<file path="src/rtl/prio_encoder_mt.sv">
// prio_encoder_mt: arbitrates N_SRC memory readers onto one output stream.
// A registered one-hot select grants one reader at a time (lowest index
// wins, grant is sticky until that reader runs dry). Returned words land in
// a 4-entry skid FIFO whose head drives dout/dout_src/dout_valid. The select
// is withheld once the FIFO is half full, so words already requested still
// fit while the downstream stalls.
module prio_encoder_mt #(
    parameter int N_SRC  = 4,
    parameter int DATA_W = 36,
    localparam int SRC_W = (N_SRC > 1) ? $clog2(N_SRC) : 1
) (
    input  logic                    clk,
    input  logic                    rst_n,
    input  logic                    init,
    input  logic                    setup,
    input  logic [N_SRC-1:0]        has_dat,
    input  logic [N_SRC-1:0]        mem_valid,
    input  logic [N_SRC*DATA_W-1:0] mem_dat,
    input  logic                    stall,
    output logic [N_SRC-1:0]        sel,
    output logic [DATA_W-1:0]       dout,
    output logic [SRC_W-1:0]        dout_src,
    output logic                    dout_valid,
    output logic                    done,
    output logic                    collide
);

    localparam int DEPTH = 4;
    localparam int PTR_W = 2;
    localparam int OCC_W = 3;
    localparam logic [OCC_W-1:0] OCC_THROTTLE = OCC_W'(DEPTH - 2);
    localparam logic [OCC_W-1:0] OCC_FULL     = OCC_W'(DEPTH);

    typedef enum logic [2:0] {
        ST_IDLE  = 3'd0,
        ST_SETUP = 3'd1,
        ST_ARB   = 3'd2,
        ST_FLUSH = 3'd3,
        ST_DONE  = 3'd4
    } state_t;

    // Isolate the lowest set bit of a request vector.
    function automatic logic [N_SRC-1:0] lowest_onehot(input logic [N_SRC-1:0] v);
        return v & (~v + N_SRC'(1));
    endfunction

    // True when more than one bit of the vector is set.
    function automatic logic multi_hot(input logic [N_SRC-1:0] v);
        return |(v & (v - N_SRC'(1)));
    endfunction

    state_t              state_q, state_d;
    logic [N_SRC-1:0]    sel_q, sel_d;
    logic                quiet_q, quiet_d;
    logic                done_q, done_d;
    logic                collide_q, collide_d;
    logic [OCC_W-1:0]    occ_q, occ_d;
    logic [PTR_W-1:0]    wr_ptr_q, wr_ptr_d;
    logic [PTR_W-1:0]    rd_ptr_q, rd_ptr_d;
    logic [SRC_W-1:0]    fifo_src_q [DEPTH];
    logic [DATA_W-1:0]   fifo_dat_q [DEPTH];
    logic [DATA_W-1:0]   dout_q, dout_d;
    logic [SRC_W-1:0]    dout_src_q, dout_src_d;
    logic                dout_valid_q, dout_valid_d;

    logic [N_SRC-1:0]    push_oh_s;
    logic [SRC_W-1:0]    push_src_s;
    logic [DATA_W-1:0]   push_dat_s;
    logic                multi_s;
    logic                push_s;
    logic                pop_s;
    logic                fifo_empty_s;
    logic                fifo_full_s;
    logic [OCC_W-1:0]    remain_s;

    // Pick the lowest-index returning word and decide push/pop for this cycle.
    always_comb begin
        push_oh_s  = lowest_onehot(mem_valid);
        multi_s    = multi_hot(mem_valid);
        push_src_s = '0;
        push_dat_s = '0;
        for (int i = 0; i < N_SRC; i++) begin
            push_src_s = push_src_s | (push_oh_s[i] ? SRC_W'(i) : '0);
            push_dat_s = push_dat_s | (push_oh_s[i] ? mem_dat[i*DATA_W +: DATA_W] : '0);
        end
        fifo_empty_s = (occ_q == '0);
        fifo_full_s  = (occ_q == OCC_FULL);
        // init discards everything, including words arriving in that cycle
        pop_s    = !fifo_empty_s && !stall && !init;
        push_s   = (|mem_valid) && (!fifo_full_s || pop_s) && !init;
        remain_s = occ_q - (pop_s ? OCC_W'(1) : OCC_W'(0));
    end

    // FIFO pointer and occupancy bookkeeping.
    always_comb begin
        wr_ptr_d = wr_ptr_q;
        rd_ptr_d = rd_ptr_q;
        occ_d    = occ_q;
        if (init) begin
            wr_ptr_d = '0;
            rd_ptr_d = '0;
            occ_d    = '0;
        end else begin
            wr_ptr_d = push_s ? (wr_ptr_q + PTR_W'(1)) : wr_ptr_q;
            rd_ptr_d = pop_s  ? (rd_ptr_q + PTR_W'(1)) : rd_ptr_q;
            case ({push_s, pop_s})
                2'b10:   occ_d = occ_q + OCC_W'(1);
                2'b01:   occ_d = occ_q - OCC_W'(1);
                default: occ_d = occ_q;
            endcase
        end
    end

    // Next FIFO head: a stored entry if one remains after the pop, otherwise
    // the word being pushed now (gives 1-cycle latency through an empty FIFO).
    always_comb begin
        dout_valid_d = 1'b0;
        dout_d       = '0;
        dout_src_d   = '0;
        if (init) begin
            dout_valid_d = 1'b0;
        end else if (remain_s != '0) begin
            dout_valid_d = 1'b1;
            dout_d       = fifo_dat_q[rd_ptr_d];
            dout_src_d   = fifo_src_q[rd_ptr_d];
        end else if (push_s) begin
            dout_valid_d = 1'b1;
            dout_d       = push_dat_s;
            dout_src_d   = push_src_s;
        end else begin
            dout_valid_d = 1'b0;
        end
    end

    // Crossing state machine and reader select.
    always_comb begin
        state_d = state_q;
        sel_d   = sel_q;
        quiet_d = 1'b0;
        if (init) begin
            state_d = ST_SETUP;
            sel_d   = '0;
        end else begin
            case (state_q)
                ST_IDLE: begin
                    sel_d = '0;
                end
                ST_SETUP: begin
                    sel_d   = '0;
                    state_d = setup ? ST_SETUP : ST_ARB;
                end
                ST_ARB: begin
                    if ((has_dat == '0) && (sel_q == '0)) begin
                        state_d = ST_FLUSH;
                        sel_d   = '0;
                    end else if (occ_q >= OCC_THROTTLE) begin
                        // words already requested still need room
                        sel_d = '0;
                    end else if ((has_dat & sel_q) != '0) begin
                        sel_d = sel_q;
                    end else begin
                        sel_d = lowest_onehot(has_dat);
                    end
                end
                ST_FLUSH: begin
                    sel_d = '0;
                    if (|has_dat) begin
                        state_d = ST_ARB;
                    end else if ((mem_valid == '0) && fifo_empty_s) begin
                        state_d = quiet_q ? ST_DONE : ST_FLUSH;
                        quiet_d = 1'b1;
                    end else begin
                        quiet_d = 1'b0;
                    end
                end
                ST_DONE: begin
                    sel_d = '0;
                end
                default: begin
                    state_d = ST_IDLE;
                    sel_d   = '0;
                end
            endcase
        end
        done_d    = (state_d == ST_DONE);
        collide_d = init ? 1'b0 : (collide_q | multi_s);
    end

    // Control, status and output registers.
    always_ff @(posedge clk or negedge rst_n) begin
        if (!rst_n) begin
            state_q      <= ST_IDLE;
            sel_q        <= '0;
            quiet_q      <= 1'b0;
            done_q       <= 1'b0;
            collide_q    <= 1'b0;
            occ_q        <= '0;
            wr_ptr_q     <= '0;
            rd_ptr_q     <= '0;
            dout_q       <= '0;
            dout_src_q   <= '0;
            dout_valid_q <= 1'b0;
        end else begin
            state_q      <= state_d;
            sel_q        <= sel_d;
            quiet_q      <= quiet_d;
            done_q       <= done_d;
            collide_q    <= collide_d;
            occ_q        <= occ_d;
            wr_ptr_q     <= wr_ptr_d;
            rd_ptr_q     <= rd_ptr_d;
            dout_q       <= dout_d;
            dout_src_q   <= dout_src_d;
            dout_valid_q <= dout_valid_d;
        end
    end

    // Skid FIFO storage of {source index, word}.
    always_ff @(posedge clk or negedge rst_n) begin
        if (!rst_n) begin
            for (int i = 0; i < DEPTH; i++) begin
                fifo_src_q[i] <= '0;
                fifo_dat_q[i] <= '0;
            end
        end else if (push_s) begin
            fifo_src_q[wr_ptr_q] <= push_src_s;
            fifo_dat_q[wr_ptr_q] <= push_dat_s;
        end
    end

    assign sel        = sel_q;
    assign dout       = dout_q;
    assign dout_src   = dout_src_q;
    assign dout_valid = dout_valid_q;
    assign done       = done_q;
    assign collide    = collide_q;

endmodule

</file>
<file path="config.mk">
export PLATFORM = ihp-sg13g2
export DESIGN_NAME = prio_encoder_mt
export DESIGN_NICKNAME = d
export VERILOG_FILES = /design/src/rtl/prio_encoder_mt.sv
export SDC_FILE = /design/constraint.sdc
export NUM_CORES = 1
export LEC_CHECK = 0
export BUFFER_PORTS_ARGS = -buffer_cell sg13g2_buf_2
export CORE_UTILIZATION = 25
export DETAILED_ROUTE_END_ITERATION = 8
export SYNTH_ARGS = -nofsm -noshare
export SYNTH_HDL_FRONTEND = slang
export SYNTH_SLANG_ARGS = --single-unit
</file>
<file path="constraint.sdc">
create_clock -name clk -period 1.5 [get_ports clk]
set_input_delay 0.15 -clock clk [delete_from_list [all_inputs] [get_ports clk]]
set_output_delay 0.15 -clock clk [all_outputs]
set_load 0.02 [all_outputs]
</file>
==> run metrics, run 1 <==
I/O pin total approximately 200; max cap viols 0; worst endpoint required time roughly 1600 ps; Worst Hold Class input pin to register; largest net degree at the start of global routing 9; num tapcells 0; post-DP HPWL about 52000 µm; post-synth top area share between 40% and 50%; total wire length 65300 µm; fin crit period 1400 ps; pins over their fanout limit 0; Clk pin slew, worst setup/hold paths roughly 30 ps; Vias 12606; Mean Syn Cell Area between 15 and 20 µm²; Root Driver buf_16; synth warn 1; sequential area share after synthesis between 40% and 50%; status completed; Gate power share 20.1%; first-pass GRT wire length ~97000 µm; most frequent cells in the layout buf_2 (257), mux2_1 (232), dfrbpq_1 (206); Mapped Nets 1608; Overflow after GRT 0; CP Launch Type register; TritonCTS clock tree built; per-cell routed wire length approximately 36 µm; CTS Hold Bufs 0; switching pwr 0.00445 W; Initial DRT Pass Iterations 5; final worst slack about 100 ps; Core Area between 90000 and 100000 µm²; ant diodes 0; Max H-tree Level 2; Final Hold Fails 0; Final Cycle Share just over 90%; CP Max Fanout 8; Peak VDD IR ~16000 µV; Sw Share between 20% and 30%; Final #Nets approximately 2000; Die ar. between 100000 and 150000 µm²; Slew Viols, Final 0; #FFs+latches synth ~210; worst setup path class register to register; Clock Latency Late Sink around 260 ps; Seq pwr share a little over half; final setup fails 0; DRC 0; setup_tns 0 ps; relative slew slack 85.8%; number of global-route vias before repair approximately 13000; Mapped Area ~25000 µm²; row count slightly above 80; port bufs 201; area leader, netlist dfrbpq_1; Critical Path Sink Type register; RSZ-0062 raised after global routing no; Final Skew between 9 and 10 ps; maximum clock rate between 700 and 800 MHz; Clock Sinks about 210; Die Span X 348 µm; worst hold slack ~80 ps; initial antenna violation count 0; Tot GR Track Use 6.82%; clock network power share 25.8%; maximum clock path buffer count 3; pwr/cell area around 660 nW/µm²; most common cell after layout, fill and taps aside buf_2; Internal 0.0147 W; Iter 0 DRT Violations 805; GPL Wtd Cong ~0.55; P&R area growth vs syn 18.4%; actual slew at the worst max-slew pin approximately 360 ps; layout cell share with drive strength beyond 1 19.5%; Worst EP arrival 1500 ps; Initial Util 25.3%; Final Instance Area about 29000 µm²; cell count after synthesis 1451; top post-synthesis cells by area dfrbpq_1 (41%), mux2_1 (17%), nand3b_1 (6.0%); Distinct cells, synth 31; antenna-violating nets left 0; Placement Cell Area around 27000 µm²; Die Height approximately 350 µm; cts bufs inserted 31; Leakage 4420 nW; Avg Vias per Cell about 7.0; DP Worst Slack 27.2 ps
## logic make-up after synthesis
family | count (synthesis) | share of synthesized area [%]
flops | 207 | 41.4
mux | 232 | 17.2
xor+xnor | 4 | 0.237
compound gates | 242 | 11.3
simple gates | 442 | 19.5
buf+inv | 324 | 10.5
## stage by stage
step                std cells  power [W]  utilization, %
finish                   1794     0.0192            30.0
global placement         1759     0.0141            28.4
CTS                      1794     0.0191            29.9
floorplan                1451     0.0126               -
detailed placement       1760     0.0142            28.4
global route             1794     0.0199            30.0
## layer usage
layer | track usage (%) | vias to the layer above | wire length (µm)
Metal5 | 0 | - | 7
Metal4 | 0.431 | 2 | 3290
Metal3 | 11.0 | 474 | 28900
Metal2 | 16.4 | 5989 | 33000
Metal1 | - | 6141 | -
## worst max-delay path: stages, from the launching register on
cell	delay [ps]
dfrbpq_2	220
nor2b_2	110
a221oi_1	210
buf_2	160
buf_8	100
buf_2	140
o21ai_1	120
a22oi_1	170
## flip-flops by register name, indices dropped and copies added, names as in the netlist
signal and count:
sel 4, quiet_q 1, fifo_src_q 8, collide 1, dout 36, wr_ptr_q 2
done 1, dout_valid 1, fifo_dat_q 144, rd_ptr_q 2, occ_q 3, dout_src 2
state_q 2
## power by group through the flow
| stage | clock network [W] | logic (W) | registers (W) |
|---|---|---|---|
| after floorplan | 0 | 0.00242 | 0.0102 |
| after global placement | 0 | 0.00372 | 0.0104 |
| after detailed placement | 0 | 0.00381 | 0.0104 |
| after CTS | 0.00495 | 0.00383 | 0.0104 |
| after global routing | 0.00517 | 0.00418 | 0.0105 |
| final | 0.00493 | 0.00385 | 0.0104 |
## synthesized netlist by cell type
master,count
nor2_1,10
and4_1,1
inv_1,125
nor2b_1,7
a22oi_1,75
xnor2_1,4
a21o_1,4
mux2_1,232
nand3_1,6
nor3_2,1
a221oi_1,78
or3_1,3
o21ai_1,42
buf_8,12
nand3b_1,115
and3_1,37
dfrbpq_1,207
and2_1,40
buf_1,138
nor3_1,45
buf_16,3
nand2b_1,1
buf_2,38
nor4_1,122
a21oi_1,43
buf_4,8
or4_1,1
nor2_2,1
nand2_1,11
or2_1,40
nand4_1,1
## cell type report
| type | count | area [µm²] |
|---|---|---|
| Clock buffer | 33 | 1500 |
| Clock inverter | 1 | 5.44 |
| Fill cell | 6387 | 67800 |
| Inverter | 125 | 680 |
| Multi-Input combinational cell | 920 | 11800 |
| Sequential cell | 207 | 10100 |
| Timing Repair Buffer | 508 | 4880 |
## repair_timing
action | 4_1_cts | 5_1_grt
endpoints found under the setup margin | 0 | 14
resized for setup | 0 | 10
setup buffers | 0 | 0
## worst paths after layout
check                                   to            from  depth (start not counted)  slack, ps
max reg2reg                       dout[33]        occ_q[2]                          7        100
max                               dout[33]        occ_q[2]                          7        100
min in group asynchronous  fifo_dat_q[123]           rst_n                          2        200
min reg2reg                 fifo_dat_q[71]  fifo_dat_q[71]                          1        330
max in group asynchronous   fifo_dat_q[64]           rst_n                          4        830
min                                collide            init                          2         80
No activity file was read; power rests on OpenSTA's default activity.
==> inputs of run 2 (changes only) <==
--- a/config.mk
+++ b/config.mk
@@ -5,9 +5,11 @@
 export SDC_FILE = /design/constraint.sdc
 export NUM_CORES = 1
 export LEC_CHECK = 0
+export ABC_AREA = 1
 export BUFFER_PORTS_ARGS = -buffer_cell sg13g2_buf_2
 export CORE_UTILIZATION = 25
 export DETAILED_ROUTE_END_ITERATION = 8
+export SLEW_MARGIN = 20
 export SYNTH_ARGS = -nofsm -noshare
 export SYNTH_HDL_FRONTEND = slang
 export SYNTH_SLANG_ARGS = --single-unit
==> run 2 against run 1 <==
Against the previous run:
- final cell count is 16% lower
- synthesized area shrank 19%
- count of clock-buffer cells in the layout unchanged
- setup slack got worse by 3.4 ps
- clock skew fell by 4.1 ps
- design area decreased by 18%
- utilization increased by 0.077 points
- clock power decreased by 1%
- hold slack worse by 29 ps
- critical path type unchanged
- register-to-register slack about the same
==> run metrics, run 2 <==
status completed; max cap viols 0; Power Total between 0.02 and 0.025 W; CTS Hold Bufs 0; DRC 0; fin crit period roughly 1400 ps; Clock Sinks ~210; Worst Hold Class input pin to register; Peak VDD IR roughly 18000 µV; CP Launch Type register; P&R area growth vs syn 19.1%; Leakage 3590 nW; Mapped Area ~20000 µm²; Final Skew 5.28 ps; first-pass GRT wire length roughly 70000 µm; most instantiated cells after synthesis nand2_1 (357), dfrbpq_1 (207), mux2_1 (144); largest net degree at the start of global routing 9; Most used DFF post-synth dfrbpq_1; Clock Latency Late Sink between 200 and 300 ps; wl on Metal2 around 25000 µm; port bufs around 200; Metal3 Routed Length slightly above 20000 µm; Critical Path Sink Type register; layout cell share with drive strength beyond 1 a little over a fifth; maximum clock rate around 700 MHz; ant diodes 0; total wire length 46900 µm; RSZ-0062 raised after global routing no; top post-synthesis cells by area dfrbpq_1 (51%), mux2_1 (13%), nand2_1 (13%); Mapped Nets approximately 1300; cell count after synthesis between 1000 and 1500; Overflow after GRT 0; num tapcells 0; count leader, synth nand2_1; Largest register FFs 144; Final #Nets 1658; relative slew slack between 80% and 90%; Tot GR Track Use 5.95%; GPL Wtd Cong 0.576; routed length on Metal4 ~1500 µm; Worst EP arrival roughly 1500 ps; Vias 9225; initial antenna violation count 0; Iter 0 DRT Violations approximately 440; sequential area share after synthesis between 50% and 60%; I/O pin total 202; number of global-route vias before repair between 9000 and 10000; Final Cycle Share between 90% and 100%; synth warn 1; final setup fails 0; Slew Viols, Final 0; Initial DRT Pass Iterations 4; CP Max Fanout 7; Final Hold Fails 0; post-DP HPWL 36700 µm; antenna-violating nets left 0; filler instances 5199; Distinct cells, synth 24; actual slew at the worst max-slew pin ~410 ps; Avg Vias per Cell 6.14; Mean Syn Cell Area about 17 µm²; pins over their fanout limit 0; Die Height roughly 320 µm; cts bufs inserted 31; Die Span X 317 µm; per-cell routed wire length roughly 31 µm; TritonCTS clock tree built; row count 74; Initial Util approximately 25%; Die ar. roughly 100000 µm²; worst endpoint required time approximately 1600 ps; most frequent cells in the layout nand2_1 (356), buf_2 (238), dfrbpq_1 (206); Clk pin slew, worst setup/hold paths 20 ps; Max H-tree Level 2; post-synth top area share around 51%; final worst slack about 100 ps; most common cell after layout, fill and taps aside nand2_1; #FFs+latches synth 207; pwr/cell area between 800 and 900 nW/µm²; DP Worst Slack -9.13 ps; worst setup path class register to register; area leader, netlist dfrbpq_1; Core Area between 70000 and 80000 µm²; Largest Register fifo_dat_q; maximum clock path buffer count 3; Root Driver buf_16
[run 2: worst max-delay path, stage by stage (launching register included)]
cell	delay, ps
dfrbpq_1	200
nand2_1	50
inv_1	50
a21oi_1	90
nand2_2	130
inv_8	50
nand2_2	90
nor2_2	90
buf_8	100
buf_1	100
buf_1	130
mux2_1	190
[run 2: layout make-up]
class                      count  area [µm²]  area share [%]
sequential                   207       10100            42.8
multi-input combinational    836        8200            34.6
timing repair buffer         396        3660            15.4
clock buffer                  33        1500            6.32
inverter                      29         180           0.758
clock inverter                 1        5.44          0.0230
[run 2: cell families (layout without fill, tap and decap cells)]
group           count (synthesis)  in the layout  synth area share [%]
compound gates                128            128                  6.05
xor+xnor                        2              2                 0.146
buf+inv                       140            459                  7.80
flops                         207            207                  51.0
mux                           144            144                  13.1
simple gates                  562            562                  21.9
[run 2: through the flow]
| step | TNS (ps) | std cells | instance area [µm²] | hold WS (ps) | utilization, % |
|---|---|---|---|---|---|
| after floorplan | 0 | 1183 | 19900 | 231 | - |
| after CTS | 0 | 1496 | 23600 | 19.1 | 29.9 |
| after detailed placement | -30.5 | 1462 | 22100 | 286 | 28.0 |
| after global placement | -50.7 | 1462 | 22100 | 278 | 28.0 |
| final | 0 | 1502 | 23700 | 51.9 | 30.0 |
| after global routing | 0 | 1502 | 23700 | 20.0 | 30.0 |
[run 2: path summary, 6_finish.rpt]
kind | from | to | slack (ps) | cells after the start
worst min register to register | fifo_src_q[5] | fifo_src_q[5] | 290 | 2
worst min-delay path | setup | state_q[1] | 50 | 2
min in group asynchronous | rst_n | fifo_dat_q[138] | 250 | 2
max in group asynchronous | rst_n | dout[9] | 720 | 4
worst max register to register | occ_q[2] | fifo_dat_q[50] | 100 | 11
worst max-delay path | occ_q[2] | fifo_dat_q[50] | 100 | 11
[run 2: per-layer routing]
metal   global-route usage, %  part of all wire [%]
Metal2                   14.7                    53
Metal4                  0.211                   3.3
Metal5                      0                     0
Metal3                   9.43                    44
[run 2: report_power, final]
group,internal [W],total [W],switching [W]
sequential,0.0103,0.0110,0.000696
clock,0.00320,0.00486,0.00165
combinational,0.00206,0.00442,0.00237
[run 2: what timing repair did]
item,in CTS,in global routing
endpoints found under the setup margin,0,64
gates resized for setup,0,14
setup buffers,0,6
==> inputs of run 3 (changes only) <==
--- a/config.mk
+++ b/config.mk
@@ -9,6 +9,7 @@
 export BUFFER_PORTS_ARGS = -buffer_cell sg13g2_buf_2
 export CORE_UTILIZATION = 25
 export DETAILED_ROUTE_END_ITERATION = 8
+export RECOVER_POWER = 50
 export SLEW_MARGIN = 20
 export SYNTH_ARGS = -nofsm -noshare
 export SYNTH_HDL_FRONTEND = slang
==> run 3 against run 2 <==
Against the previous run:
- power down 0.47%
- via count about the same
- non-clock buffer count unchanged
- setup slack better by 0.86 ps
- combinational power down 2%
- first-iteration DRC count down 6.5%
- clock skew about the same
- utilization down 0.15 points
- maximum frequency about the same
- die area unchanged
- highest routed layer is now Metal5
==> run metrics, run 3 (synthesis results as in run 2) <==
Iter 0 DRT Violations 414; switching pwr around 0.0047 W; cts bufs inserted 31; most frequent cells in the layout nand2_1 (356), dfrbpq_1 (206), buf_2 (197); Storage cell area 10100 µm²; Slew Viols, Final 0; Avg Vias per Cell 6.15; R2R setup slack 100 ps; Hold Path Depth 2; maximum clock path buffer count 3; worst setup path class register to register; Overflow after GRT 0; Internal 0.0155 W; worst hold slack approximately 50 ps; Clk pin slew, worst setup/hold paths approximately 20 ps; Worst EP arrival ~1500 ps; Final Cycle Share about 93%; status completed; initial antenna violation count 0; routed length on Metal4 between 1500 and 2000 µm; R2R depth 11; Gate power share roughly 22%; Initial DRT Pass Iterations 5; Initial Util 25.2%; Die Span X about 320 µm; Worst Hold Class input pin to register; Core Area around 80000 µm²; total wire length 46900 µm; footprint of the multi-input gates a little over 8000 µm²; row count between 70 and 80; GPL Wtd Cong 0.576; r2r startpoint occ_q[2]; Vias slightly above 9000; clock network power share between 20% and 30%; largest net degree at the start of global routing 9; final setup fails 0; most common cell after layout, fill and taps aside nand2_1; Critical-path top delay cell dfrbpq_1; Critical R2R Capture fifo_dat_q[50]; number of global-route vias before repair 9426; ant diodes 0; wl on Metal2 ~24000 µm; relative slew slack 83.9%; Root Driver buf_16; I/O pin total 202; Largest register FFs around 140; Metal3 Routed Length slightly above 20000 µm; Peak VDD IR roughly 18000 µV; final worst slack just under 100 ps; Die Height approximately 320 µm; CTS Hold Bufs 0; Placement Cell Area between 20000 and 25000 µm²; Tot GR Track Use about 6.0%; worst endpoint required time between 1500 and 2000 ps; Seq pwr share between 50% and 60%; Largest Register fifo_dat_q; maximum clock rate approximately 710 MHz; pins over their fanout limit 0; actual slew at the worst max-slew pin between 400 and 500 ps; fin crit period 1400 ps; max cap viols 0; num tapcells 0; Final Skew 5.65 ps; Final #Nets 1658; first-pass GRT wire length ~70000 µm; HP Start setup; RSZ-0062 raised after global routing no; Critical Path Sink Type register; CP max stage delay roughly 200 ps; P&R area growth vs syn 18.5%; Die ar. 101000 µm²; pwr/cell area between 800 and 900 nW/µm²; Clock Sinks about 210; critical path cell sequence nand2_1, inv_1, a21oi_1, nand2_2, inv_8, nand2_2, nor2_2, buf_8, buf_1, buf_1, mux2_1; TritonCTS clock tree built; Max H-tree Level 2; Final Hold Fails 0; port bufs 201; per-cell routed wire length around 31 µm; post-DP HPWL ~37000 µm; hold endpoint state_q[1]; Leakage approximately 3600 nW; CP Max Fanout 7; Sw Share between 20% and 30%; Clock Latency Late Sink ~250 ps; DP Worst Slack -9.13 ps; CP Launch Type register; antenna-violating nets left 0; layout cell share with drive strength beyond 1 18.7%; filler instances between 5000 and 6000; Final Instance Area 23600 µm²; DRC 0
run 3: cell types whose count changed in the layout (fill, tap and decap cells not counted):
cell / delta
buf_1: +44
buf_2: -41
buf_4: -1
buf_8: -2
run 3: critical path, delay by kind of cell (launching register included):
kind | cells | cell delay [ps]
buffers and inverters | 5 | 440
and+or+nand+nor | 4 | 370
DFF | 1 | 200
muxes | 1 | 190
AOI/OAI and AO/OA | 1 | 90
run 3: area by class of cell:
cell class	instances	share of cell area [%]
clock buffer	33	6.35
clock inverter	1	0.0231
inverter	29	0.762
multi-input combinational	836	34.8
sequential	207	43.0
timing repair buffer	396	15.0
run 3: power groups by stage:
| stage | sequential [W] | combinational [W] | clock (W) |
|---|---|---|---|
| after detailed placement | 0.0111 | 0.00439 | 0 |
| final | 0.0110 | 0.00434 | 0.00486 |
| after CTS | 0.0110 | 0.00443 | 0.00490 |
| after global routing | 0.0112 | 0.00481 | 0.00511 |
| after floorplan | 0.0110 | 0.00276 | 0 |
| after global placement | 0.0110 | 0.00433 | 0 |
run 3: worst max-delay path by stage:
stage / slack, ps / depth (start not counted) / from / to
2_1_floorplan: 360 / 8 / occ_q[0] / fifo_dat_q[108]
3_5_place_dp: -9 / 9 / init / fifo_dat_q[58]
4_1_cts: 7 / 9 / occ_q[2] / fifo_dat_q[55]
6_report: 100 / 11 / occ_q[2] / fifo_dat_q[50]
5_1_grt: 4 / 12 / occ_q[2] / dout[13]
3_3_place_gp: -8 / 9 / init / fifo_dat_q[60]
run 3: what timing repair did:
action                                  in CTS  in global routing
setup buffers                                0                  6
endpoints found under the setup margin       0                 64
resized for setup                            0                 14
run 3: through the flow:
| stage | total power, W | setup TNS [ps] | instances | utilization (%) |
|---|---|---|---|---|
| global placement | 0.0154 | -50.7 | 1462 | 28.0 |
| finish | 0.0202 | 0 | 1502 | 29.9 |
| floorplan | 0.0138 | 0 | 1183 | - |
| CTS | 0.0204 | 0 | 1496 | 29.9 |
| detailed placement | 0.0155 | -30.5 | 1462 | 28.0 |
| global route | 0.0211 | 0 | 1502 | 29.9 |
run 3: layer usage:
layer	part of all wire (%)	track usage, %
Metal3	44	9.43
Metal4	4.0	0.211
Metal5	0.0021	0
Metal2	52	14.7
